This run uses the IHP SG13G2 PDK with a modified .lib file. The gates' delay, capacitance and power values were changed, so the results differ from those of the original IHP SG13G2. The other PDK files (.lef, .gds, wire RC) are unchanged.

**config.mk**
```make
export PLATFORM = ihp-sg13g2
export DESIGN_NAME = ps2_host_tx_queue
export DESIGN_NICKNAME = d
export VERILOG_FILES = /design/src/rtl/ps2_pkg.sv /design/src/rtl/ps2_tx_fifo.sv /design/src/rtl/ps2_host_tx_queue.sv
export SDC_FILE = /design/constraint.sdc
export NUM_CORES = 1
export LEC_CHECK = 0
export BUFFER_PORTS_ARGS = -buffer_cell sg13g2_buf_2
export CELL_PAD_IN_SITES_DETAIL_PLACEMENT = 0
export CELL_PAD_IN_SITES_GLOBAL_PLACEMENT = 2
export CORE_ASPECT_RATIO = 1.2
export CORE_MARGIN = 30
export CORE_UTILIZATION = 45
export CTS_BUF_LIST = sg13g2_buf_2
export DETAILED_ROUTE_END_ITERATION = 10
export GPL_ROUTABILITY_DRIVEN = 0
export GPL_TIMING_DRIVEN = 0
export HOLD_SLACK_MARGIN = 0.15
export LIB_FILES = /design/modified/sg13g2_stdcell_typ_1p20V_25C.lib
export PLACE_DENSITY_LB_ADDON = 0.12
export SYNTH_ARGS = -nofsm -noshare
export SYNTH_HDL_FRONTEND = slang
export SYNTH_SLANG_ARGS = --single-unit
```
**constraint.sdc**
```tcl
create_clock -name CLK -period 4.4 [get_ports CLK]
set_input_delay 0 -clock CLK [delete_from_list [all_inputs] [get_ports CLK]]
set_output_delay 0 -clock CLK [all_outputs]
set_load 0.03 [all_outputs]
```
**src/rtl/ps2_pkg.sv**
```systemverilog
// Shared types, error codes and helpers for the PS/2 host transmit path.
package ps2_pkg;

    typedef enum logic [2:0] {
        ST_IDLE,
        ST_INHIBIT,
        ST_REQ,
        ST_SHIFT,
        ST_ACK,
        ST_WAIT_IDLE
    } state_t;

    localparam logic [1:0] ERR_NONE    = 2'b00;
    localparam logic [1:0] ERR_NACK    = 2'b01;
    localparam logic [1:0] ERR_TIMEOUT = 2'b10;

    function automatic logic odd_parity(input logic [7:0] b);
        return ~^b;
    endfunction

    // 64-bit product: 2000 us at 50 MHz already exceeds 32 bits.
    function automatic int unsigned us_to_cycles(input int unsigned us, input int unsigned freq_hz);
        longint unsigned p;
        p = 64'(us) * 64'(freq_hz);
        return 32'(p / 64'd1_000_000);
    endfunction

endpackage

```
**src/rtl/ps2_tx_fifo.sv**
```systemverilog
// Command byte queue; full/empty come from the occupancy count, pointers wrap at DEPTH.
module ps2_tx_fifo #(
    parameter int unsigned WIDTH = 8,
    parameter int unsigned DEPTH = 4
) (
    input  logic                     clk,
    input  logic                     rst_n,
    input  logic                     push,
    input  logic [WIDTH-1:0]         wdata,
    input  logic                     pop,
    output logic [WIDTH-1:0]         rdata,
    output logic [$clog2(DEPTH):0]   count,
    output logic                     full,
    output logic                     empty
);
    localparam int unsigned AW = $clog2(DEPTH);
    localparam logic [AW-1:0] PTR_ONE = AW'(1);
    localparam logic [AW:0]   CNT_ONE = (AW+1)'(1);
    localparam logic [AW:0]   CNT_FULL = (AW+1)'(DEPTH);

    logic [WIDTH-1:0] mem_q [DEPTH];
    logic [AW-1:0]    wr_ptr_q, wr_ptr_d;
    logic [AW-1:0]    rd_ptr_q, rd_ptr_d;
    logic [AW:0]      count_q, count_d;
    logic             push_ok, pop_ok;

    assign empty   = (count_q == '0);
    assign full    = (count_q == CNT_FULL);
    assign pop_ok  = pop && !empty;
    assign push_ok = push && (!full || pop_ok);
    assign rdata   = mem_q[rd_ptr_q];
    assign count   = count_q;

    always_comb begin
        wr_ptr_d = wr_ptr_q;
        rd_ptr_d = rd_ptr_q;
        count_d  = count_q;
        if (push_ok) wr_ptr_d = wr_ptr_q + PTR_ONE;
        if (pop_ok)  rd_ptr_d = rd_ptr_q + PTR_ONE;
        if (push_ok && !pop_ok)      count_d = count_q + CNT_ONE;
        else if (pop_ok && !push_ok) count_d = count_q - CNT_ONE;
    end

    always_ff @(posedge clk) begin
        if (push_ok) mem_q[wr_ptr_q] <= wdata;
    end

    always_ff @(posedge clk or negedge rst_n) begin
        if (!rst_n) begin
            wr_ptr_q <= '0;
            rd_ptr_q <= '0;
            count_q  <= '0;
        end else begin
            wr_ptr_q <= wr_ptr_d;
            rd_ptr_q <= rd_ptr_d;
            count_q  <= count_d;
        end
    end

endmodule

```
**src/rtl/ps2_host_tx_queue.sv**
```systemverilog
// PS/2 host-to-device transmitter: queued command bytes, ACK check, retry on NACK/timeout.
module ps2_host_tx_queue
    import ps2_pkg::*;
#(
    parameter int unsigned CLK_FREQ_HZ = 50_000_000,
    parameter int unsigned INHIBIT_US  = 100,
    parameter int unsigned TIMEOUT_US  = 2000,
    parameter int unsigned FIFO_DEPTH  = 4,
    parameter int unsigned MAX_RETRY   = 2
) (
    input  logic                          CLK,
    input  logic                          RESET_N,
    input  logic                          CLK_MOUSE_IN,
    input  logic                          DATA_MOUSE_IN,
    output logic                          CLK_MOUSE_OUT_EN,
    output logic                          DATA_MOUSE_OUT,
    output logic                          DATA_MOUSE_OUT_EN,
    input  logic                          SEND_BYTE,
    input  logic [7:0]                    BYTE_TO_SEND,
    output logic                          READY,
    output logic [$clog2(FIFO_DEPTH):0]   QUEUE_COUNT,
    output logic                          BYTE_SENT,
    output logic                          BYTE_ERROR,
    output logic [1:0]                    ERR_CODE
);
    localparam int unsigned INH_CYC  = us_to_cycles(INHIBIT_US, CLK_FREQ_HZ);
    localparam int unsigned TO_CYC   = us_to_cycles(TIMEOUT_US, CLK_FREQ_HZ);
    localparam int unsigned INH_W    = $clog2(INH_CYC + 1);
    localparam int unsigned TO_W     = $clog2(TO_CYC + 1);
    localparam int unsigned RW       = $clog2(MAX_RETRY + 1) + 1;
    localparam logic [INH_W-1:0] INH_LAST  = INH_W'(INH_CYC - 1);
    localparam logic [INH_W-1:0] INH_START = INH_W'(INH_CYC - INH_CYC / 5);
    localparam logic [INH_W-1:0] INH_ONE   = INH_W'(1);
    localparam logic [TO_W-1:0]  TO_LAST   = TO_W'(TO_CYC - 1);
    localparam logic [TO_W-1:0]  TO_ONE    = TO_W'(1);
    localparam logic [RW-1:0]    RETRY_MAX = RW'(MAX_RETRY);
    localparam logic [RW-1:0]    RETRY_ONE = RW'(1);

    logic clk_s1_q, clk_s2_q, clk_prev_q, data_s1_q, data_s2_q;
    logic fall_q, fall_d;

    state_t            state_q, state_d;
    logic [7:0]        byte_q, byte_d;
    logic [9:0]        frame_q, frame_d;
    logic [3:0]        bit_cnt_q, bit_cnt_d;
    logic [INH_W-1:0]  inh_cnt_q, inh_cnt_d, inh_nxt;
    logic [TO_W-1:0]   to_cnt_q, to_cnt_d, to_nxt;
    logic [RW-1:0]     retry_q, retry_d;
    logic              clk_en_q, clk_en_d, data_en_q, data_en_d;
    logic              byte_sent_q, byte_sent_d, byte_error_q, byte_error_d;
    logic [1:0]        err_q, err_d;

    logic        fifo_pop, fifo_full, fifo_empty;
    logic [7:0]  fifo_rdata;
    logic        fail, enter_inh, timed_out;
    logic [1:0]  fail_code;

    ps2_tx_fifo #(.WIDTH(8), .DEPTH(FIFO_DEPTH)) u_fifo (
        .clk   (CLK),
        .rst_n (RESET_N),
        .push  (SEND_BYTE),
        .wdata (BYTE_TO_SEND),
        .pop   (fifo_pop),
        .rdata (fifo_rdata),
        .count (QUEUE_COUNT),
        .full  (fifo_full),
        .empty (fifo_empty)
    );

    assign fall_d    = clk_prev_q & ~clk_s2_q;
    assign inh_nxt   = inh_cnt_q + INH_ONE;
    assign to_nxt    = fall_q ? '0 : to_cnt_q + TO_ONE;
    assign timed_out = (to_cnt_q == TO_LAST);

    always_comb begin
        state_d      = state_q;
        byte_d       = byte_q;
        frame_d      = frame_q;
        bit_cnt_d    = bit_cnt_q;
        inh_cnt_d    = inh_cnt_q;
        to_cnt_d     = to_cnt_q;
        retry_d      = retry_q;
        clk_en_d     = clk_en_q;
        data_en_d    = data_en_q;
        err_d        = err_q;
        byte_sent_d  = 1'b0;
        byte_error_d = 1'b0;
        fifo_pop     = 1'b0;
        fail         = 1'b0;
        fail_code    = ERR_NONE;
        enter_inh    = 1'b0;

        case (state_q)
            ST_IDLE: begin
                if (!fifo_empty) begin
                    fifo_pop  = 1'b1;
                    byte_d    = fifo_rdata;
                    retry_d   = '0;
                    enter_inh = 1'b1;
                end
            end
            ST_INHIBIT: begin
                inh_cnt_d = inh_nxt;
                data_en_d = (inh_nxt >= INH_START);
                if (inh_cnt_q == INH_LAST) begin
                    state_d   = ST_REQ;
                    clk_en_d  = 1'b0;
                    data_en_d = 1'b1;
                    to_cnt_d  = '0;
                    bit_cnt_d = '0;
                    frame_d   = {1'b1, odd_parity(byte_q), byte_q};
                end
            end
            ST_REQ, ST_SHIFT: begin
                to_cnt_d = to_nxt;
                if (fall_q) begin
                    data_en_d = ~frame_q[0];
                    frame_d   = frame_q >> 1;
                    bit_cnt_d = bit_cnt_q + 4'd1;
                    state_d   = ST_SHIFT;
                    if (state_q == ST_SHIFT && bit_cnt_q == 4'd9) begin
                        state_d   = ST_ACK;
                        data_en_d = 1'b0;
                    end
                end else if (timed_out) begin
                    fail      = 1'b1;
                    fail_code = ERR_TIMEOUT;
                end
            end
            ST_ACK: begin
                to_cnt_d = to_nxt;
                if (fall_q) begin
                    if (!data_s2_q) state_d = ST_WAIT_IDLE;
                    else begin
                        fail      = 1'b1;
                        fail_code = ERR_NACK;
                    end
                end else if (timed_out) begin
                    fail      = 1'b1;
                    fail_code = ERR_TIMEOUT;
                end
            end
            ST_WAIT_IDLE: begin
                to_cnt_d = to_nxt;
                if (clk_s2_q && data_s2_q) begin
                    byte_sent_d = 1'b1;
                    state_d     = ST_IDLE;
                end else if (timed_out) begin
                    fail      = 1'b1;
                    fail_code = ERR_TIMEOUT;
                end
            end
            default: state_d = ST_IDLE;
        endcase

        // A failed attempt either restarts INHIBIT with the held byte or drops it.
        if (fail) begin
            clk_en_d  = 1'b0;
            data_en_d = 1'b0;
            err_d     = fail_code;
            if (retry_q < RETRY_MAX) begin
                retry_d   = retry_q + RETRY_ONE;
                enter_inh = 1'b1;
            end else begin
                byte_error_d = 1'b1;
                retry_d      = '0;
                state_d      = ST_IDLE;
            end
        end
        if (enter_inh) begin
            state_d   = ST_INHIBIT;
            inh_cnt_d = '0;
            clk_en_d  = 1'b1;
            data_en_d = (INH_START == '0);
        end
    end

    always_ff @(posedge CLK or negedge RESET_N) begin
        if (!RESET_N) begin
            clk_s1_q     <= 1'b1;
            clk_s2_q     <= 1'b1;
            clk_prev_q   <= 1'b1;
            data_s1_q    <= 1'b1;
            data_s2_q    <= 1'b1;
            fall_q       <= 1'b0;
            state_q      <= ST_IDLE;
            byte_q       <= '0;
            frame_q      <= '0;
            bit_cnt_q    <= '0;
            inh_cnt_q    <= '0;
            to_cnt_q     <= '0;
            retry_q      <= '0;
            clk_en_q     <= 1'b0;
            data_en_q    <= 1'b0;
            byte_sent_q  <= 1'b0;
            byte_error_q <= 1'b0;
            err_q        <= ERR_NONE;
        end else begin
            clk_s1_q     <= CLK_MOUSE_IN;
            clk_s2_q     <= clk_s1_q;
            clk_prev_q   <= clk_s2_q;
            data_s1_q    <= DATA_MOUSE_IN;
            data_s2_q    <= data_s1_q;
            fall_q       <= fall_d;
            state_q      <= state_d;
            byte_q       <= byte_d;
            frame_q      <= frame_d;
            bit_cnt_q    <= bit_cnt_d;
            inh_cnt_q    <= inh_cnt_d;
            to_cnt_q     <= to_cnt_d;
            retry_q      <= retry_d;
            clk_en_q     <= clk_en_d;
            data_en_q    <= data_en_d;
            byte_sent_q  <= byte_sent_d;
            byte_error_q <= byte_error_d;
            err_q        <= err_d;
        end
    end

    assign CLK_MOUSE_OUT_EN  = clk_en_q;
    assign DATA_MOUSE_OUT    = 1'b0;
    assign DATA_MOUSE_OUT_EN = data_en_q;
    assign READY             = ~fifo_full;
    assign BYTE_SENT         = byte_sent_q;
    assign BYTE_ERROR        = byte_error_q;
    assign ERR_CODE          = err_q;

endmodule

```
**ihp-sg13g2_excerpts/config.mk**
```make
# Some lines of ihp-sg13g2/config.mk
# A value set with ?= is a default, which the design's own settings replace.
export DONT_USE_CELLS += \
sg13g2_lgcp_1 \
sg13g2_sighold \
sg13g2_slgcp_1 \
sg13g2_dfrbp_2
export MIN_ROUTING_LAYER    ?= Metal2
export MAX_ROUTING_LAYER    ?= Metal5
```
**ihp-sg13g2_excerpts/tech.lef**
```lef
# Some lines of ihp-sg13g2/lef/sg13g2_tech.lef
LAYER Metal1
  TYPE ROUTING ;
  DIRECTION HORIZONTAL ;
  PITCH 0.42 ;
  WIDTH 0.16 ;
END Metal1
LAYER Metal2
  TYPE ROUTING ;
  DIRECTION VERTICAL ;
  PITCH 0.48 ;
  WIDTH 0.20 ;
END Metal2
LAYER Metal3
  TYPE ROUTING ;
  DIRECTION HORIZONTAL ;
  PITCH 0.42 ;
  WIDTH 0.20 ;
END Metal3
LAYER Metal4
  TYPE ROUTING ;
  DIRECTION VERTICAL ;
  PITCH 0.48 ;
  WIDTH 0.20 ;
END Metal4
LAYER Metal5
  TYPE ROUTING ;
  DIRECTION HORIZONTAL ;
  PITCH 0.42 ;
  WIDTH 0.20 ;
END Metal5
# Some lines of ihp-sg13g2/lef/sg13g2_stdcell.lef
SITE CoreSite
  CLASS CORE ;
  SIZE 0.48 BY 3.78 ;
END CoreSite
```
**ihp-sg13g2_excerpts/setRC.tcl**
```tcl
# Some lines of ihp-sg13g2/setRC.tcl
# Resistance in kohm and capacitance in pF, per um of wire. Final timing uses extracted values instead.
set_layer_rc -layer Metal2 -resistance 2.53519E-03 -capacitance 1.69121E-04
set_layer_rc -layer Metal3 -resistance 1.54329E-03 -capacitance 1.82832E-04
set_layer_rc -layer Metal4 -resistance 6.31424E-04 -capacitance 1.66454E-04
set_layer_rc -layer Metal5 -resistance 6.84051E-04 -capacitance 8.57431E-05
set_wire_rc -signal -resistance 2.07259E-03 -capacitance 1.73072E-04
set_wire_rc -clock -resistance 2.48603E-03 -capacitance 1.44812E-04
```
**ihp-sg13g2_excerpts/modified/cells.lib**
```liberty
/* modified .lib (not the original values) */
/* An excerpt, not the whole library; the values are the modified ones that the flow read. It holds,
   for a selection of cell families, the type with the most instances after synthesis of run 1. Some
   cells of the worst setup path after synthesis of run 1 are included. Delay tables are given for
   some arcs of that path, cut to the rows and columns near its slews and loads. Further tables are
   examples, with their first few index points only. Other cells, attributes and tables are omitted.
   */
/* /design/modified/sg13g2_stdcell_typ_1p20V_25C.lib (modified) */
library (sg13g2_stdcell_typ_1p20V_25C) {
  delay_model : table_lookup;
  capacitive_load_unit (1,pf);
  leakage_power_unit : "1pW";
  time_unit : "1ns";
  voltage_unit : "1V";
  nom_voltage : 1.2;
  power_lut_template (POWER_7x7ds1) {
    variable_1 : input_transition_time;
    variable_2 : total_output_net_capacitance;
  }
  lu_table_template (TIMING_DELAY_7x7ds1) {
    variable_1 : input_net_transition;
    variable_2 : total_output_net_capacitance;
  }
  power_lut_template (passive_POWER_7x1ds1) {
    variable_1 : input_transition_time;
  }
  cell (sg13g2_a21oi_1) {
    area : 9.072;
    cell_leakage_power : 147.675;
    pin (Y) {
      direction : "output";
      function : "!((A1*A2)+B1)";
      timing () {
        related_pin : "A1";
        timing_sense : negative_unate;
        timing_type : combinational;
        cell_fall (TIMING_DELAY_7x7ds1) {
          index_1 ("0.0186, 0.0966, 0.174");
          index_2 ("0.001, 0.0234");
          values ( \
            "0.0564667, 0.192016", \
            "0.0981446, 0.25209", \
            "0.124219, 0.304927" \
          );
        }
      }
    }
    pin (A1) {
      direction : "input";
      capacitance : 0.00286322;
      rise_capacitance : 0.00283662;
      fall_capacitance : 0.00288982;
    }
    pin (A2) {
      direction : "input";
      capacitance : 0.00289702;
      rise_capacitance : 0.00294103;
      fall_capacitance : 0.002853;
    }
    pin (B1) {
      direction : "input";
      capacitance : 0.00273438;
      rise_capacitance : 0.00280136;
      fall_capacitance : 0.0026674;
    }
  }
  cell (sg13g2_and2_1) {
    area : 9.072;
    cell_leakage_power : 236.689;
    pin (X) {
      direction : "output";
      function : "(A*B)";
    }
    pin (A) {
      direction : "input";
      capacitance : 0.00292394;
      rise_capacitance : 0.00292603;
      fall_capacitance : 0.00292185;
    }
    pin (B) {
      direction : "input";
      capacitance : 0.00291654;
      rise_capacitance : 0.00297792;
      fall_capacitance : 0.00285515;
    }
  }
  cell (sg13g2_and4_1) {
    area : 14.5152;
    pin (X) {
      direction : "output";
      function : "(A*B*C*D)";
      timing () {
        related_pin : "D";
        timing_sense : positive_unate;
        timing_type : combinational;
        cell_rise (TIMING_DELAY_7x7ds1) {
          index_1 ("0.0966, 0.174");
          index_2 ("0.001, 0.0234, 0.039");
          values ( \
            "0.295009, 0.441492, 0.521396", \
            "0.331139, 0.479463, 0.559347" \
          );
        }
      }
    }
    pin (A) {
      direction : "input";
      capacitance : 0.00272524;
      rise_capacitance : 0.00270986;
      fall_capacitance : 0.00274061;
    }
    pin (B) {
      direction : "input";
      capacitance : 0.00287016;
      rise_capacitance : 0.0029098;
      fall_capacitance : 0.00283051;
    }
    pin (C) {
      direction : "input";
      capacitance : 0.00286487;
      rise_capacitance : 0.00291522;
      fall_capacitance : 0.00281452;
    }
    pin (D) {
      direction : "input";
      capacitance : 0.00287402;
      rise_capacitance : 0.00293523;
      fall_capacitance : 0.00281281;
    }
  }
  cell (sg13g2_buf_1) {
    area : 7.2576;
    cell_leakage_power : 205.19;
    pin (X) {
      direction : "output";
      function : "A";
    }
    pin (A) {
      direction : "input";
      capacitance : 0.00187861;
      rise_capacitance : 0.00190297;
      fall_capacitance : 0.00185426;
    }
  }
  cell (sg13g2_buf_4) {
    area : 14.5152;
    pin (X) {
      direction : "output";
      function : "A";
      timing () {
        related_pin : "A";
        timing_sense : positive_unate;
        timing_type : combinational;
        cell_fall (TIMING_DELAY_7x7ds1) {
          index_1 ("0.0186, 0.0966");
          index_2 ("0.001, 0.0936, 0.156");
          values ( \
            "0.0961647, 0.195035, 0.249571", \
            "0.153761, 0.254185, 0.308963" \
          );
        }
      }
    }
    pin (A) {
      direction : "input";
      capacitance : 0.00307278;
      rise_capacitance : 0.00320314;
      fall_capacitance : 0.00294244;
    }
  }
  cell (sg13g2_dfrbpq_1) {
    area : 48.9888;
    cell_leakage_power : 1031.24;
    pin (Q) {
      direction : "output";
      function : "IQ";
      timing () {
        related_pin : "CLK";
        timing_sense : non_unate;
        timing_type : rising_edge;
        cell_fall (TIMING_DELAY_7x7ds1) {
          index_1 ("0.0186, 0.0966");
          index_2 ("0.001, 0.0234, 0.039");
          values ( \
            "0.154285, 0.209118, 0.243731", \
            "0.191894, 0.246853, 0.281603" \
          );
        }
      }
    }
    pin (CLK) {
      direction : "input";
      capacitance : 0.00240962;
      rise_capacitance : 0.00258333;
      fall_capacitance : 0.00220696;
      internal_power () {
        rise_power (passive_POWER_7x1ds1) {
          index_1 ("0.0186, 0.0966, 0.174");
          values ( \
            "0.0128143, 0.0123662, 0.0123968" \
          );
        }
      }
    }
    pin (D) {
      direction : "input";
      capacitance : 0.00123507;
      rise_capacitance : 0.00122629;
      fall_capacitance : 0.00124386;
    }
    pin (RESET_B) {
      direction : "input";
      capacitance : 0.00442539;
      rise_capacitance : 0.00443403;
      fall_capacitance : 0.00441819;
    }
    ff (IQ,IQN) {
      clear : "RESET_B'";
      clocked_on : "CLK";
      next_state : "D";
    }
  }
  cell (sg13g2_inv_1) {
    area : 5.4432;
    cell_leakage_power : 70.5636;
    pin (Y) {
      direction : "output";
      function : "!(A)";
      timing () {
        related_pin : "A";
        timing_sense : negative_unate;
        timing_type : combinational;
        cell_rise (TIMING_DELAY_7x7ds1) {
          index_1 ("0.0186, 0.0966");
          index_2 ("0.001, 0.0234, 0.039");
          values ( \
            "0.0230325, 0.0950845, 0.143513", \
            "0.0446134, 0.142664, 0.193023" \
          );
        }
      }
    }
    pin (A) {
      direction : "input";
      capacitance : 0.00223661;
      rise_capacitance : 0.00227698;
      fall_capacitance : 0.00219625;
    }
  }
  cell (sg13g2_mux2_1) {
    area : 18.144;
    cell_leakage_power : 317.777;
    pin (X) {
      direction : "output";
      function : "(!S*A0)+(S*A1)";
      timing () {
        related_pin : "A0";
        timing_sense : positive_unate;
        timing_type : combinational;
        cell_rise (TIMING_DELAY_7x7ds1) {
          index_1 ("0.0186, 0.0966");
          index_2 ("0.001, 0.0234, 0.039");
          values ( \
            "0.0987584, 0.187037, 0.242526", \
            "0.143152, 0.231846, 0.287456" \
          );
        }
      }
      internal_power () {
        related_pin : "S";
        rise_power (POWER_7x7ds1) {
          index_1 ("0.0186, 0.0966, 0.174");
          index_2 ("0.001, 0.0234");
          values ( \
            "0.0110737, 0.011538", \
            "0.0109622, 0.011403", \
            "0.0109242, 0.0112786" \
          );
        }
      }
    }
    pin (A0) {
      direction : "input";
      capacitance : 0.00228005;
      rise_capacitance : 0.00231487;
      fall_capacitance : 0.00224523;
    }
    pin (A1) {
      direction : "input";
      capacitance : 0.00236538;
      rise_capacitance : 0.00240006;
      fall_capacitance : 0.0023307;
    }
    pin (S) {
      direction : "input";
      capacitance : 0.00414125;
      rise_capacitance : 0.0041792;
      fall_capacitance : 0.0041033;
    }
  }
  cell (sg13g2_nand2_1) {
    area : 7.2576;
    cell_leakage_power : 90.9951;
    pin (Y) {
      direction : "output";
      function : "!(A*B)";
      timing () {
        related_pin : "A";
        timing_sense : negative_unate;
        timing_type : combinational;
        cell_rise (TIMING_DELAY_7x7ds1) {
          index_1 ("0.0186, 0.0966");
          index_2 ("0.001, 0.0234");
          values ( \
            "0.0222636, 0.0851231", \
            "0.0428315, 0.126923" \
          );
        }
      }
    }
    pin (A) {
      direction : "input";
      capacitance : 0.00242418;
      rise_capacitance : 0.00245922;
      fall_capacitance : 0.00238914;
    }
    pin (B) {
      direction : "input";
      capacitance : 0.00250162;
      rise_capacitance : 0.00260067;
      fall_capacitance : 0.00240257;
    }
  }
  cell (sg13g2_nor2_1) {
    area : 7.2576;
    cell_leakage_power : 183.261;
    pin (Y) {
      direction : "output";
      function : "!(A+B)";
    }
    pin (A) {
      direction : "input";
      capacitance : 0.00240214;
      rise_capacitance : 0.00237962;
      fall_capacitance : 0.00242465;
    }
    pin (B) {
      direction : "input";
      capacitance : 0.00230606;
      rise_capacitance : 0.00236429;
      fall_capacitance : 0.00224782;
    }
  }
  cell (sg13g2_nor4_2) {
    area : 21.7728;
    pin (Y) {
      direction : "output";
      function : "!(A+B+C+D)";
      timing () {
        related_pin : "B";
        timing_sense : negative_unate;
        timing_type : combinational;
        cell_rise (TIMING_DELAY_7x7ds1) {
          index_1 ("0.0186, 0.0966");
          index_2 ("0.001, 0.0468");
          values ( \
            "0.186203, 0.667116", \
            "0.230601, 0.713839" \
          );
        }
      }
    }
    pin (A) {
      direction : "input";
      capacitance : 0.00454952;
      rise_capacitance : 0.00449696;
      fall_capacitance : 0.00460207;
    }
    pin (B) {
      direction : "input";
      capacitance : 0.00451656;
      rise_capacitance : 0.00450285;
      fall_capacitance : 0.00453026;
    }
    pin (C) {
      direction : "input";
      capacitance : 0.00448093;
      rise_capacitance : 0.00450312;
      fall_capacitance : 0.00445874;
    }
    pin (D) {
      direction : "input";
      capacitance : 0.00437184;
      rise_capacitance : 0.00451776;
      fall_capacitance : 0.00422592;
    }
  }
  cell (sg13g2_o21ai_1) {
    area : 9.072;
    cell_leakage_power : 234.284;
    pin (Y) {
      direction : "output";
      function : "!((A1+A2)*B1)";
      timing () {
        related_pin : "A1";
        timing_sense : negative_unate;
        timing_type : combinational;
        cell_rise (TIMING_DELAY_7x7ds1) {
          index_1 ("0.0186, 0.0966, 0.174");
          index_2 ("0.001, 0.0234, 0.039");
          values ( \
            "0.0648363, 0.216918, 0.321054", \
            "0.0924879, 0.248351, 0.352762", \
            "0.110467, 0.275252, 0.380045" \
          );
        }
      }
      internal_power () {
        related_pin : "B1";
        rise_power (POWER_7x7ds1) {
          index_1 ("0.0186, 0.0966");
          index_2 ("0.001, 0.0234");
          values ( \
            "0.00189875, 0.00247455", \
            "0.0017268, 0.00220992" \
          );
        }
      }
    }
    pin (A1) {
      direction : "input";
      capacitance : 0.00330412;
      rise_capacitance : 0.0033949;
      fall_capacitance : 0.00321334;
    }
    pin (A2) {
      direction : "input";
      capacitance : 0.00327379;
      rise_capacitance : 0.00345699;
      fall_capacitance : 0.00309059;
    }
    pin (B1) {
      direction : "input";
      capacitance : 0.00314544;
      rise_capacitance : 0.00323363;
      fall_capacitance : 0.00305725;
    }
  }
  cell (sg13g2_or2_1) {
    area : 9.072;
    cell_leakage_power : 127.533;
    pin (X) {
      direction : "output";
      function : "(A+B)";
      timing () {
        related_pin : "A";
        timing_sense : positive_unate;
        timing_type : combinational;
        cell_rise (TIMING_DELAY_7x7ds1) {
          index_1 ("0.0186, 0.0966, 0.174");
          index_2 ("0.001, 0.0234");
          values ( \
            "0.0890594, 0.193299", \
            "0.147778, 0.252844", \
            "0.185645, 0.292085" \
          );
        }
      }
    }
    pin (A) {
      direction : "input";
      capacitance : 0.00251812;
      rise_capacitance : 0.00250849;
      fall_capacitance : 0.00252775;
    }
    pin (B) {
      direction : "input";
      capacitance : 0.00234306;
      rise_capacitance : 0.00239594;
      fall_capacitance : 0.00229018;
    }
  }
  cell (sg13g2_tiehi) {
    area : 7.2576;
    cell_leakage_power : 103.938;
    pin (L_HI) {
      direction : "output";
      function : "1";
    }
  }
  cell (sg13g2_xnor2_1) {
    area : 14.5152;
    cell_leakage_power : 331.104;
    pin (Y) {
      direction : "output";
      function : "!(A^B)";
      timing () {
        related_pin : "A";
        timing_sense : non_unate;
        timing_type : combinational;
        cell_rise (TIMING_DELAY_7x7ds1) {
          index_1 ("0.0186, 0.0966, 0.174");
          index_2 ("0.001, 0.0234, 0.039");
          values ( \
            "0.0582038, 0.199464, 0.295691", \
            "0.0876734, 0.233884, 0.330501", \
            "0.105981, 0.263613, 0.361064" \
          );
        }
      }
    }
    pin (A) {
      direction : "input";
      capacitance : 0.00449743;
      rise_capacitance : 0.00452398;
      fall_capacitance : 0.00447088;
    }
    pin (B) {
      direction : "input";
      capacitance : 0.00407065;
      rise_capacitance : 0.00408769;
      fall_capacitance : 0.00405361;
    }
  }
}
```
The following results are with the modified .lib, not the original.
The excerpt's cells in the synthesized netlist of run 1
cells by type
  library cell                   number  area of all instances (µm²)
  dfrbpq_1                       108     5290.8
  mux2_1                         51      925.3
  nor2_1                         40      290.3
  nand2_1                        39      283.0
  o21ai_1                        35      317.5
  buf_1                          20      145.2
  a21oi_1                        19      172.4
  inv_1                          15      81.6
  xnor2_1                        13      188.7
  and2_1                         11      99.8
  buf_4                          6       87.1
  or2_1                          5       45.4
  and4_1                         4       58.1
  nor4_2                         1       21.8
  tiehi                          1       7.3
  types not in the excerpt (20)  137     1715.9
  total                          505     9730.1

Slew, load and delay along the worst setup path after synthesis of run 1
Ideal clock, no wire load.

launch
  path type = register to register
  clock arrival at the launching flip-flop = 0.0000 ns

arcs
  library cell  arc       edge in and out  input transition (ns)  fanout  load capacitance (pF)  arc delay (ns)
  dfrbpq_1      CLK -> Q  rise -> fall     0.0000                 1       0.0029                 0.1501
  buf_4         A -> X    fall -> fall     0.0201                 6       0.0188                 0.1162
  nor4_2        B -> Y    fall -> rise     0.0452                 1       0.0029                 0.2217
  and4_1        D -> X    rise -> rise     0.1587                 2       0.0058                 0.3556
  a21oi_1       A1 -> Y   rise -> fall     0.0888                 2       0.0051                 0.1219
  a21o_1        B1 -> X   fall -> fall     0.0875                 1       0.0029                 0.1779
  buf_4         A -> X    fall -> fall     0.0405                 8       0.0199                 0.1326
  nor4_1        B -> Y    fall -> rise     0.0475                 1       0.0026                 0.2430
  a21o_1        B1 -> X   rise -> rise     0.2064                 1       0.0012                 0.1646

at the end point
  arrival time = 1.6835 ns
  required time = 4.2779 ns
  path slack = 2.5944 ns

The following results are with the modified .lib, not the original.
==> impl_metrics.tcl, run 1 <==
set metrics [dict create \
    numCtsBuffers 17 \
    cp-end-kind "flop" \
    fin_area_um2 10800 \
    p_seq_frac 0.752 \
    pwr_density_cell_nw_per_um2 226 \
    setup_tns_ps 0 \
    num_vias 3828 \
    n_fill_cell 1197 \
    crit_arrival_ps 3520 \
    first_pass_iters 4 \
    synth_cells 505 \
    wl_um 16100 \
    die_area_um2 42900 \
    r2r_slack_ps 1310 \
    fp.dieW_um 194 \
    layout_min_cycle_time_ps 3090 \
    grtUsageTotal 0.0537 \
    status "finished, violations left" \
    clock_sinks 108 \
    grt_pass1_vias 4108 \
    pin_count 24 \
    rsz0062_at_grt "false" \
    chipHeight_um 221 \
    wl_per_cell_um 25.9 \
    max_cap_violations 0 \
    placed_cells 587 \
    pwr-share-comb 0.130 \
    synth_top_area_frac 0.544 \
    drive_above_1_share 0.103 \
    vdd_ir_drop_max_mv 2.43 \
    diodes 0 \
    hold_viol_final 0 \
    postLayoutCoreUtil 0.506 \
    critical_path_required_ps 4830 \
    tightest_slew_ps 630 \
    holdPathStages 0 \
    ctsResizeCount 0 \
    r2r_cells 12 \
    path_cells "buf_8 > buf_1 > nor3_2 > nor2b_2 > buf_8 > buf_1 > a21oi_2 > o21ai_1 > buf_8 > buf_1 > inv_1 > o21ai_1" \
    reg2reg_to "CLK_MOUSE_OUT_EN" \
    path_clk_slew_ps 130 \
    postSynthAreaPerCell_um2 19.3 \
    vias_per_cell 6.15 \
    max_stage_delay_ps 580 \
    holdWs_ps 211 \
    switching_share 0.141 \
    worstSkewPairLatency_ps 550 \
    synth_area_leader_cell "dfrbpq_1" \
    violations "max-fanout violations" \
    tap_cells 0 \
    dp_hpwl_um 12200 \
    min_path_type "reg -> reg" \
    wl_metal3_um 6410 \
    yosysWarnings 1 \
    finalCritPeriodShare 0.702 \
    antenna_found_initial 0 \
    maxSlewViolCount 0 \
    clkPwrFrac 0.118 \
    port_buffers 21 \
    h-tree-depth 4 \
    multi_input_area_um2 3930 \
    hold_end "clk_s2_q" \
    top_layer_used "Metal4" \
    crit_fanout 8 \
    cts_root_buffer "buf_2" \
    drv_fanout 1 \
    wl_metal4_um 328 \
    nNetsFinal 633 \
    r2r-start "state_q[1]" \
    worst_slack_ps 1310 \
    coreArea_um2 21300 \
    hp-start "clk_s1_q" \
    synth.distinct_cells 35 \
    finalPower_mw 2.43 \
    overflow 0 \
    placed_cell_area_um2 10400 \
    clock_path_buffers 2 \
    p_sw_mw 0.343 \
    finalSetupViolCount 0 \
    drtIter0Drc 128 \
    yosysSeqAreaShare 0.544 \
    rows 42 \
    drt-metal2-wl_um 9360 \
    ant_nets 0 \
    floorplan.initialDensity 0.458 \
    clock_skew_ps 29.0 \
    pre_cts_slack_ps 1280 \
    worstSetupPathType "reg -> reg" \
    leakage_nw 1270 \
    grt_max_degree 17 \
    synth_area_um2 9730 \
    drc 0 \
    slew_headroom 0.749 \
    clock.fmax_mhz 324 \
    crit_slowest_cell "nor3_2" \
    final-seq-area_um2 5290 \
    areaGrowthSynthToFinish_pct 10.7 \
    yosys-top-cells-area "dfrbpq_1, mux2_1, o21ai_1" \
    intPower_mw 2.09 \
    crit_path_start_kind "flop" \
    ys_ff_latch 108 \
    grt_pass1_wl_um 26400 \
    cts_tree "built" \
    fin_cells 622 \
]
[area by class of cell]
class | instances | area share
clock buffer | 17 | 0.0143
multi-input combinational | 339 | 0.365
buffer | 41 | 0.0382
sequential | 108 | 0.491
timing repair buffer | 65 | 0.0591
inverter | 15 | 0.00758
tie | 33 | 0.0222
clock inverter | 4 | 0.00202
[worst max-delay path: cells and delay by family (launching register included)]
family | cells | cell delay, ps
AO/OA/AOI/OAI | 3 | 330
buffers and inverters | 7 | 1440
AND/OR/NAND/NOR | 2 | 1000
flip-flops | 1 | 220
[state kept, by name (all words and copies together) (netlist names)]
signal             count
frame_q               10
byte_q                 8
BYTE_ERROR             1
data_s2_q              1
data_s1_q              1
u_fifo.count           3
state_q                3
u_fifo.wr_ptr_q        2
ERR_CODE               2
DATA_MOUSE_OUT_EN      1
clk_prev_q             1
bit_cnt_q              4
clk_s1_q               1
CLK_MOUSE_OUT_EN       1
u_fifo.rd_ptr_q        2
inh_cnt_q             13
fall_q                 1
retry_q                2
clk_s2_q               1
BYTE_SENT              1
u_fifo.mem_q          32
to_cnt_q              17
[layer usage]
layer   vias up  track usage
Metal1     2035            -
Metal4        0            0
Metal2     1762        0.144
Metal3       31       0.0775
Metal5        -            0
[power by group through the flow]
stage	clock network (mW)	logic [mW]	registers (mW)
after floorplan	0	0.232	1.87
after global placement	0	0.297	1.88
after detailed placement	0	0.308	1.88
after CTS	0.303	0.320	1.83
after global routing	0.339	0.344	1.84
final	0.287	0.315	1.83
[synth_stat cells]
master and number:
buf_1 20, nor2b_1 7, or3_1 2, buf_4 6
nand3_1 25, a21oi_2 1, or2_1 5, buf_8 3
and2_1 11, or4_1 2, o21ai_1 35, inv_1 15
and3_1 3, a21oi_1 19, tiehi 1, mux2_1 51
nor3_1 10, buf_2 12, nor4_1 6, nand4_1 8
nand2b_1 11, a221oi_1 1, dfrbpq_1 108, a22oi_1 13
xnor2_1 13, nand2_1 39, nor2b_2 1, nor4_2 1
xor2_1 9, nor2_1 40, and4_1 4, mux4_1 8
a21o_1 12, tielo 1, nor3_2 2
[worst max-delay path by stage]
stage / from / end / slack [ps] / depth (start not counted)
floorplan: inh_cnt_q[10] / to_cnt_q[16] / 2590 / 8
global placement: state_q[1] / inh_cnt_q[6] / 2150 / 9
detailed placement: state_q[1] / CLK_MOUSE_OUT_EN / 1280 / 12
CTS: state_q[1] / CLK_MOUSE_OUT_EN / 1240 / 12
global route: state_q[1] / CLK_MOUSE_OUT_EN / 960 / 12
finish: state_q[1] / CLK_MOUSE_OUT_EN / 1310 / 12
[cell families (layout without fill, tap and decap cells)]
family,count (synthesis),count (layout),share of synthesized area
xor gates and xnor gates,22,22,0.0328
AOI/OAI and AO/OA,81,81,0.0835
other,2,33,0.00149
DFF,108,108,0.544
buffers and inverters,56,142,0.0507
muxes,59,59,0.126
and+or+nand+nor,177,177,0.161
[layout by cell type (no fill, tap or decap), drive strengths merged, types with 9 or more instances in the layout]
cell,Yosys,layout
buf,41,109
dfrbpq,108,108
mux2,51,51
nor2,40,40
nand2,39,39
o21ai,35,35
tiehi,1,32
nand3,25,25
a21oi,20,20
inv,15,19
dlygate4sd3,0,14
a22oi,13,13
xnor2,13,13
a21o,12,12
nor3,12,12
and2,11,11
nand2b,11,11
xor2,9,9
[timing repair]
action | in CTS | in global routing
setup buffers | 0 | 0
hold endpoints to repair | 48 | 0
hold buffers | 14 | 0
Note: power is estimated with default switching activity, not from simulation.
==> inputs of run 2 (changes only) <==
- CORE_UTILIZATION: 45 -> 44
- clock period: 4.4 -> 3 ns (I/O delays scaled with it)
The following results are with the modified .lib, not the original.
==> run 2 against run 1 <==
  * The flow still finishes with violations (max-fanout violations)
  * Count of clock-buffer cells in the layout unchanged
  * Sequential power up 46%
  * Utilization shrank 1.8 points
  * First-iteration DRC count grew 49%
  * Register-to-register slack worse by 1000 ps
  * Wire length shrank 1.1%
  * Critical path depth is the same
  * Sequential share of layout area rose by 0.075 points
  * Sequential cell count did not move
==> impl_metrics.tcl, run 2 (synthesis results as in run 1) <==
set metrics [dict create \
    first_pass_iters 4 \
    worst-path-buf-inv 7 \
    path_cells "buf_8 > buf_1 > nor3_2 > nor2b_2 > buf_8 > buf_1 > a21oi_2 > o21ai_1 > buf_8 > buf_1 > inv_1 > o21ai_1" \
    drv_fanout 1 \
    layout_min_cycle_time_ps 2730 \
    wl_um 15900 \
    max_stage_delay_ps 320 \
    rows 43 \
    path_delay_family "buffers and inverters" \
    final_common_cell "dfrbpq_1" \
    worstSkewPairLatency_ps 550 \
    worstSetupPathType "reg -> reg" \
    wl_per_cell_um 25.6 \
    vdd_ir_drop_max_mv 6.46 \
    grt_max_degree 17 \
    tightest_slew_ps 585 \
    r2r-start "state_q[1]" \
    overflow 0 \
    placed_cell_area_um2 10400 \
    violations "max-fanout violations" \
    crit_arrival_ps 3160 \
    clock_path_buffers 2 \
    coreArea_um2 22000 \
    crit_fanout 8 \
    crit_path_start_kind "flop" \
    ant_nets 0 \
    floorplan.initialDensity 0.442 \
    critical_path_required_ps 3430 \
    fin_area_um2 10800 \
    nNetsFinal 632 \
    status "finished, violations left" \
    tap_cells 0 \
    globalRoutemetal4Util 0 \
    gr-max-usage-layer "Metal2" \
    chipHeight_um 223 \
    switching_share 0.141 \
    max_cap_violations 0 \
    min_path_type "in -> async" \
    final_cell_mix "dfrbpq_1, mux2_1, buf_1, buf_2, nor2_1" \
    top_register "u_fifo.mem_q" \
    leakage_nw 1340 \
    antenna_found_initial 0 \
    pin_count 24 \
    grtUsageTotal 0.0516 \
    grt_pass1_wl_um 25900 \
    path_clk_slew_ps 120 \
    top_regs "u_fifo.mem_q (32), to_cnt_q (17), inh_cnt_q (13)" \
    slew_headroom 0.767 \
    crit_slowest_cell "nor2b_2" \
    finalCritPeriodShare 0.910 \
    cts_root_buffer "buf_2" \
    drtIter0Drc 191 \
    p_sw_mw 0.502 \
    fp.dieW_um 196 \
    grt_util_metal3 0.0700 \
    holdWs_ps 202 \
    die_area_um2 43600 \
    cp-end-kind "flop" \
    cts_tree "built" \
    maxSlewViolCount 0 \
    clkPwrFrac 0.117 \
    clock_sinks 108 \
    port_buffers 21 \
    h-tree-depth 4 \
    numCtsBuffers 17 \
    hold_viol_final 0 \
    grt_util_metal2 0.146 \
    intPower_mw 3.06 \
    rsz0062_at_grt "false" \
    areaGrowthSynthToFinish_pct 10.5 \
    clock.fmax_mhz 366 \
    pwr-share-comb 0.130 \
    largest_reg_flops 32 \
    drc 0 \
    grt_pass1_vias 4008 \
    vias_per_cell 6.05 \
    pwr_density_cell_nw_per_um2 331 \
    dp_hpwl_um 12100 \
    num_vias 3755 \
    finalSetupViolCount 0 \
    clock_skew_ps 18.2 \
    p_seq_frac 0.753 \
    drive_above_1_share 0.103 \
    diodes 0 \
    startpoint "state_q[1]" \
]
==> run 2: layout make-up <==
class / instances / area (um^2)
Clock buffer: 17 / 154
Buffer: 41 / 412
Timing Repair Buffer: 64 / 621
Fill cell: 1280 / 11200
Sequential cell: 108 / 5290
Inverter: 15 / 81.6
Clock inverter: 4 / 21.8
Tie cell: 33 / 240
Multi-Input combinational cell: 339 / 3930
==> run 2: what timing repair did <==
item / CTS / global route
endpoints found under the setup margin: 9 / 0
endpoints found under the hold margin: 39 / 0
resized for setup: 0 / 0
hold buffers: 13 / 0
setup buffers: 1 / 0
==> run 2: final timing paths <==
check                      slack, ps  cells after the start          endpoint
hold / removal                   200                      3   u_fifo.count[1]
setup reg to reg                 270                     12  CLK_MOUSE_OUT_EN
hold reg to reg                  210                      0         data_s2_q
max in group asynchronous       2220                      4      inh_cnt_q[3]
setup / recovery                 270                     12  CLK_MOUSE_OUT_EN
min in group CLK                 210                      0         data_s2_q
==> run 2: worst reg2reg max path: cells and delay by family, from the launching register on <==
kind | cells | stage delay, ps
buffers and inverters | 7 | 1430
AND/OR/NAND/NOR | 2 | 630
AO/OA/AOI/OAI | 3 | 340
flip-flops | 1 | 220
==> run 2: through the flow <==
step / util / setup TNS (ps) / cells / setup WS (ps) / total power [mW]
global placement: 0.461 / 0 / 557 / 746 / 3.19
global route: 0.489 / 0 / 621 / 23.3 / 3.71
CTS: 0.489 / 0 / 621 / 203 / 3.59
floorplan: - / 0 / 536 / 1190 / 3.08
detailed placement: 0.471 / -120 / 586 / -37.3 / 3.21
finish: 0.489 / 0 / 621 / 269 / 3.56
==> run 2: power groups by stage <==
| stage | clock (mW) | combinational, mW | sequential, mW |
|---|---|---|---|
| floorplan | 0 | 0.341 | 2.74 |
| global placement | 0 | 0.436 | 2.75 |
| detailed placement | 0 | 0.451 | 2.76 |
| CTS | 0.440 | 0.469 | 2.69 |
| global route | 0.492 | 0.510 | 2.70 |
| finish | 0.418 | 0.463 | 2.68 |
==> run 2: routing by layer <==
metal	wire, um	part of all wire
Metal3	6080	0.38
Metal5	0	0
Metal2	9770	0.61
Metal4	72	0.0045
==> inputs of run 3 (changes only) <==
- CORE_UTILIZATION: 44 -> 45
- clock period: 3 -> 3.32 ns (I/O delays scaled with it)
The following results are with the modified .lib, not the original.
==> run 3 against run 2 <==
  * The run still ends with max-fanout violations unresolved
  * Final cell count increased by 0.32%
  * Worst setup slack improved by 300 ps
  * Combinational power decreased by 9.9%
  * Sequential power decreased by 9.7%
  * First-iteration DRC count decreased by 28%
  * Critical path type unchanged
  * Die area decreased by 1.6%
  * Fmax decreased by 0.90%
  * Global-route usage increased by 0.21 points
  * Via count increased by 1.9%
  * Clock skew increased by 11 ps
==> impl_metrics.tcl, run 3 (synthesis results as in run 1) <==
set metrics [dict create \
    status "finished, violations left" \
    violations "max-fanout violations" \
    grt_pass1_vias 4108 \
    leakage_nw 1270 \
    path_clk_slew_ps 130 \
    grt_pass1_wl_um 26400 \
    floorplan.initialDensity 0.458 \
    setup_tns_ps 0 \
    max_stage_delay_ps 340 \
    diodes 0 \
    r2r_cells 12 \
    cts_root_buffer "buf_2" \
    placed_cells 587 \
    finalCritPeriodShare 0.830 \
    r2r_slack_ps 560 \
    final_common_cell "dfrbpq_1" \
    ant_nets 0 \
    worst-path-buf-inv 7 \
    antenna_found_initial 0 \
    startpoint "state_q[1]" \
    finalPower_mw 3.22 \
    holdPathStages 0 \
    areaGrowthSynthToFinish_pct 10.7 \
    grt_max_degree 17 \
    dp_hpwl_um 12200 \
    slew_headroom 0.758 \
    nNetsFinal 634 \
    path_cells "buf_8 > buf_1 > nor3_2 > nor2b_2 > buf_8 > buf_1 > a21oi_2 > o21ai_1 > buf_8 > buf_1 > inv_1 > o21ai_1" \
    num_vias 3827 \
    final_cell_mix "dfrbpq_1, buf_1, mux2_1, buf_2, nor2_1" \
    drc 0 \
    cts_tree "built" \
    rsz0062_at_grt "false" \
    path_delay_family "buffers and inverters" \
    pre_cts_slack_ps 195 \
    first_pass_iters 4 \
    tap_cells 0 \
    worstSkewPairLatency_ps 570 \
    die_area_um2 42900 \
    pin_count 24 \
    max_cap_violations 0 \
    critical_path_required_ps 3770 \
    layout_min_cycle_time_ps 2760 \
    fin_cells 623 \
    coreArea_um2 21300 \
    clock.fmax_mhz 363 \
    vias_per_cell 6.14 \
    wl_um 16100 \
    clock_sinks 108 \
    maxSlewViolCount 0 \
    largest_reg_flops 32 \
    clock_skew_ps 29.6 \
    cp-end-kind "flop" \
    h-tree-depth 4 \
    pwr_density_cell_nw_per_um2 299 \
    reg2reg_to "CLK_MOUSE_OUT_EN" \
    drv_fanout 1 \
    crit_fanout 8 \
    crit_path_start_kind "flop" \
    numCtsBuffers 17 \
    chipHeight_um 221 \
    rows 42 \
    drive_above_1_share 0.103 \
    wl_per_cell_um 25.9 \
    drtIter0Drc 137 \
    hp-start "clk_s1_q" \
    worstSetupPathType "reg -> reg" \
    fp.dieW_um 194 \
    min_path_type "reg -> reg" \
    top_regs "u_fifo.mem_q (32), to_cnt_q (17), inh_cnt_q (13)" \
    vdd_ir_drop_max_mv 3.22 \
    clock_path_buffers 2 \
    top_register "u_fifo.mem_q" \
    grtUsageTotal 0.0537 \
    finalSetupViolCount 0 \
    hold_end "clk_s2_q" \
    worst_slack_ps 564 \
    hold_viol_final 0 \
    crit_arrival_ps 3210 \
    port_buffers 21 \
    crit_slowest_cell "nor3_2" \
    r2r-start "state_q[1]" \
    overflow 0 \
    tightest_slew_ps 606 \
]
==> run 3: through the flow <==
stage	area, um^2	utilization	hold WS [ps]
detailed placement	10400	0.487	163
floorplan	9960	-	52.5
global route	10800	0.507	195
CTS	10800	0.506	212
global placement	10100	0.477	166
finish	10800	0.507	211
==> run 3: routing by layer <==
metal,wire length (um),track usage
Metal2,9550,0.144
Metal3,6370,0.0775
Metal4,212,0
Metal5,0,0
==> run 3: how the worst max path moves through the flow <==
stage                                   to  slack [ps]  cells past startpoint
after detailed placement  CLK_MOUSE_OUT_EN         200                     12
after floorplan               to_cnt_q[16]        1510                      8
after global routing      CLK_MOUSE_OUT_EN         250                     12
after global placement        inh_cnt_q[6]        1070                      9
final                     CLK_MOUSE_OUT_EN         560                     12
after CTS                 CLK_MOUSE_OUT_EN         160                     12
==> run 3: report_power, final <==
part	internal, mW	total, mW	switching (mW)
combinational	0.285	0.417	0.132
clock	0.133	0.382	0.249
sequential	2.35	2.42	0.0750
==> run 3: cell type report <==
class	instances	area (um^2)
clock buffers	17	154
fillers	1198	10500
repair buffers	66	644
clock inverters	4	21.8
tie cells	33	240
plain buffers	41	412
flip-flops and latches	108	5290
multi-input cells	339	3930
inverters	15	81.6
==> run 3: timing repair <==
action,4_1_cts,5_1_grt
hold buffers,14,0
resized for setup,0,0
endpoints found under the hold margin,48,0
endpoints found under the setup margin,0,9
setup buffers,0,1
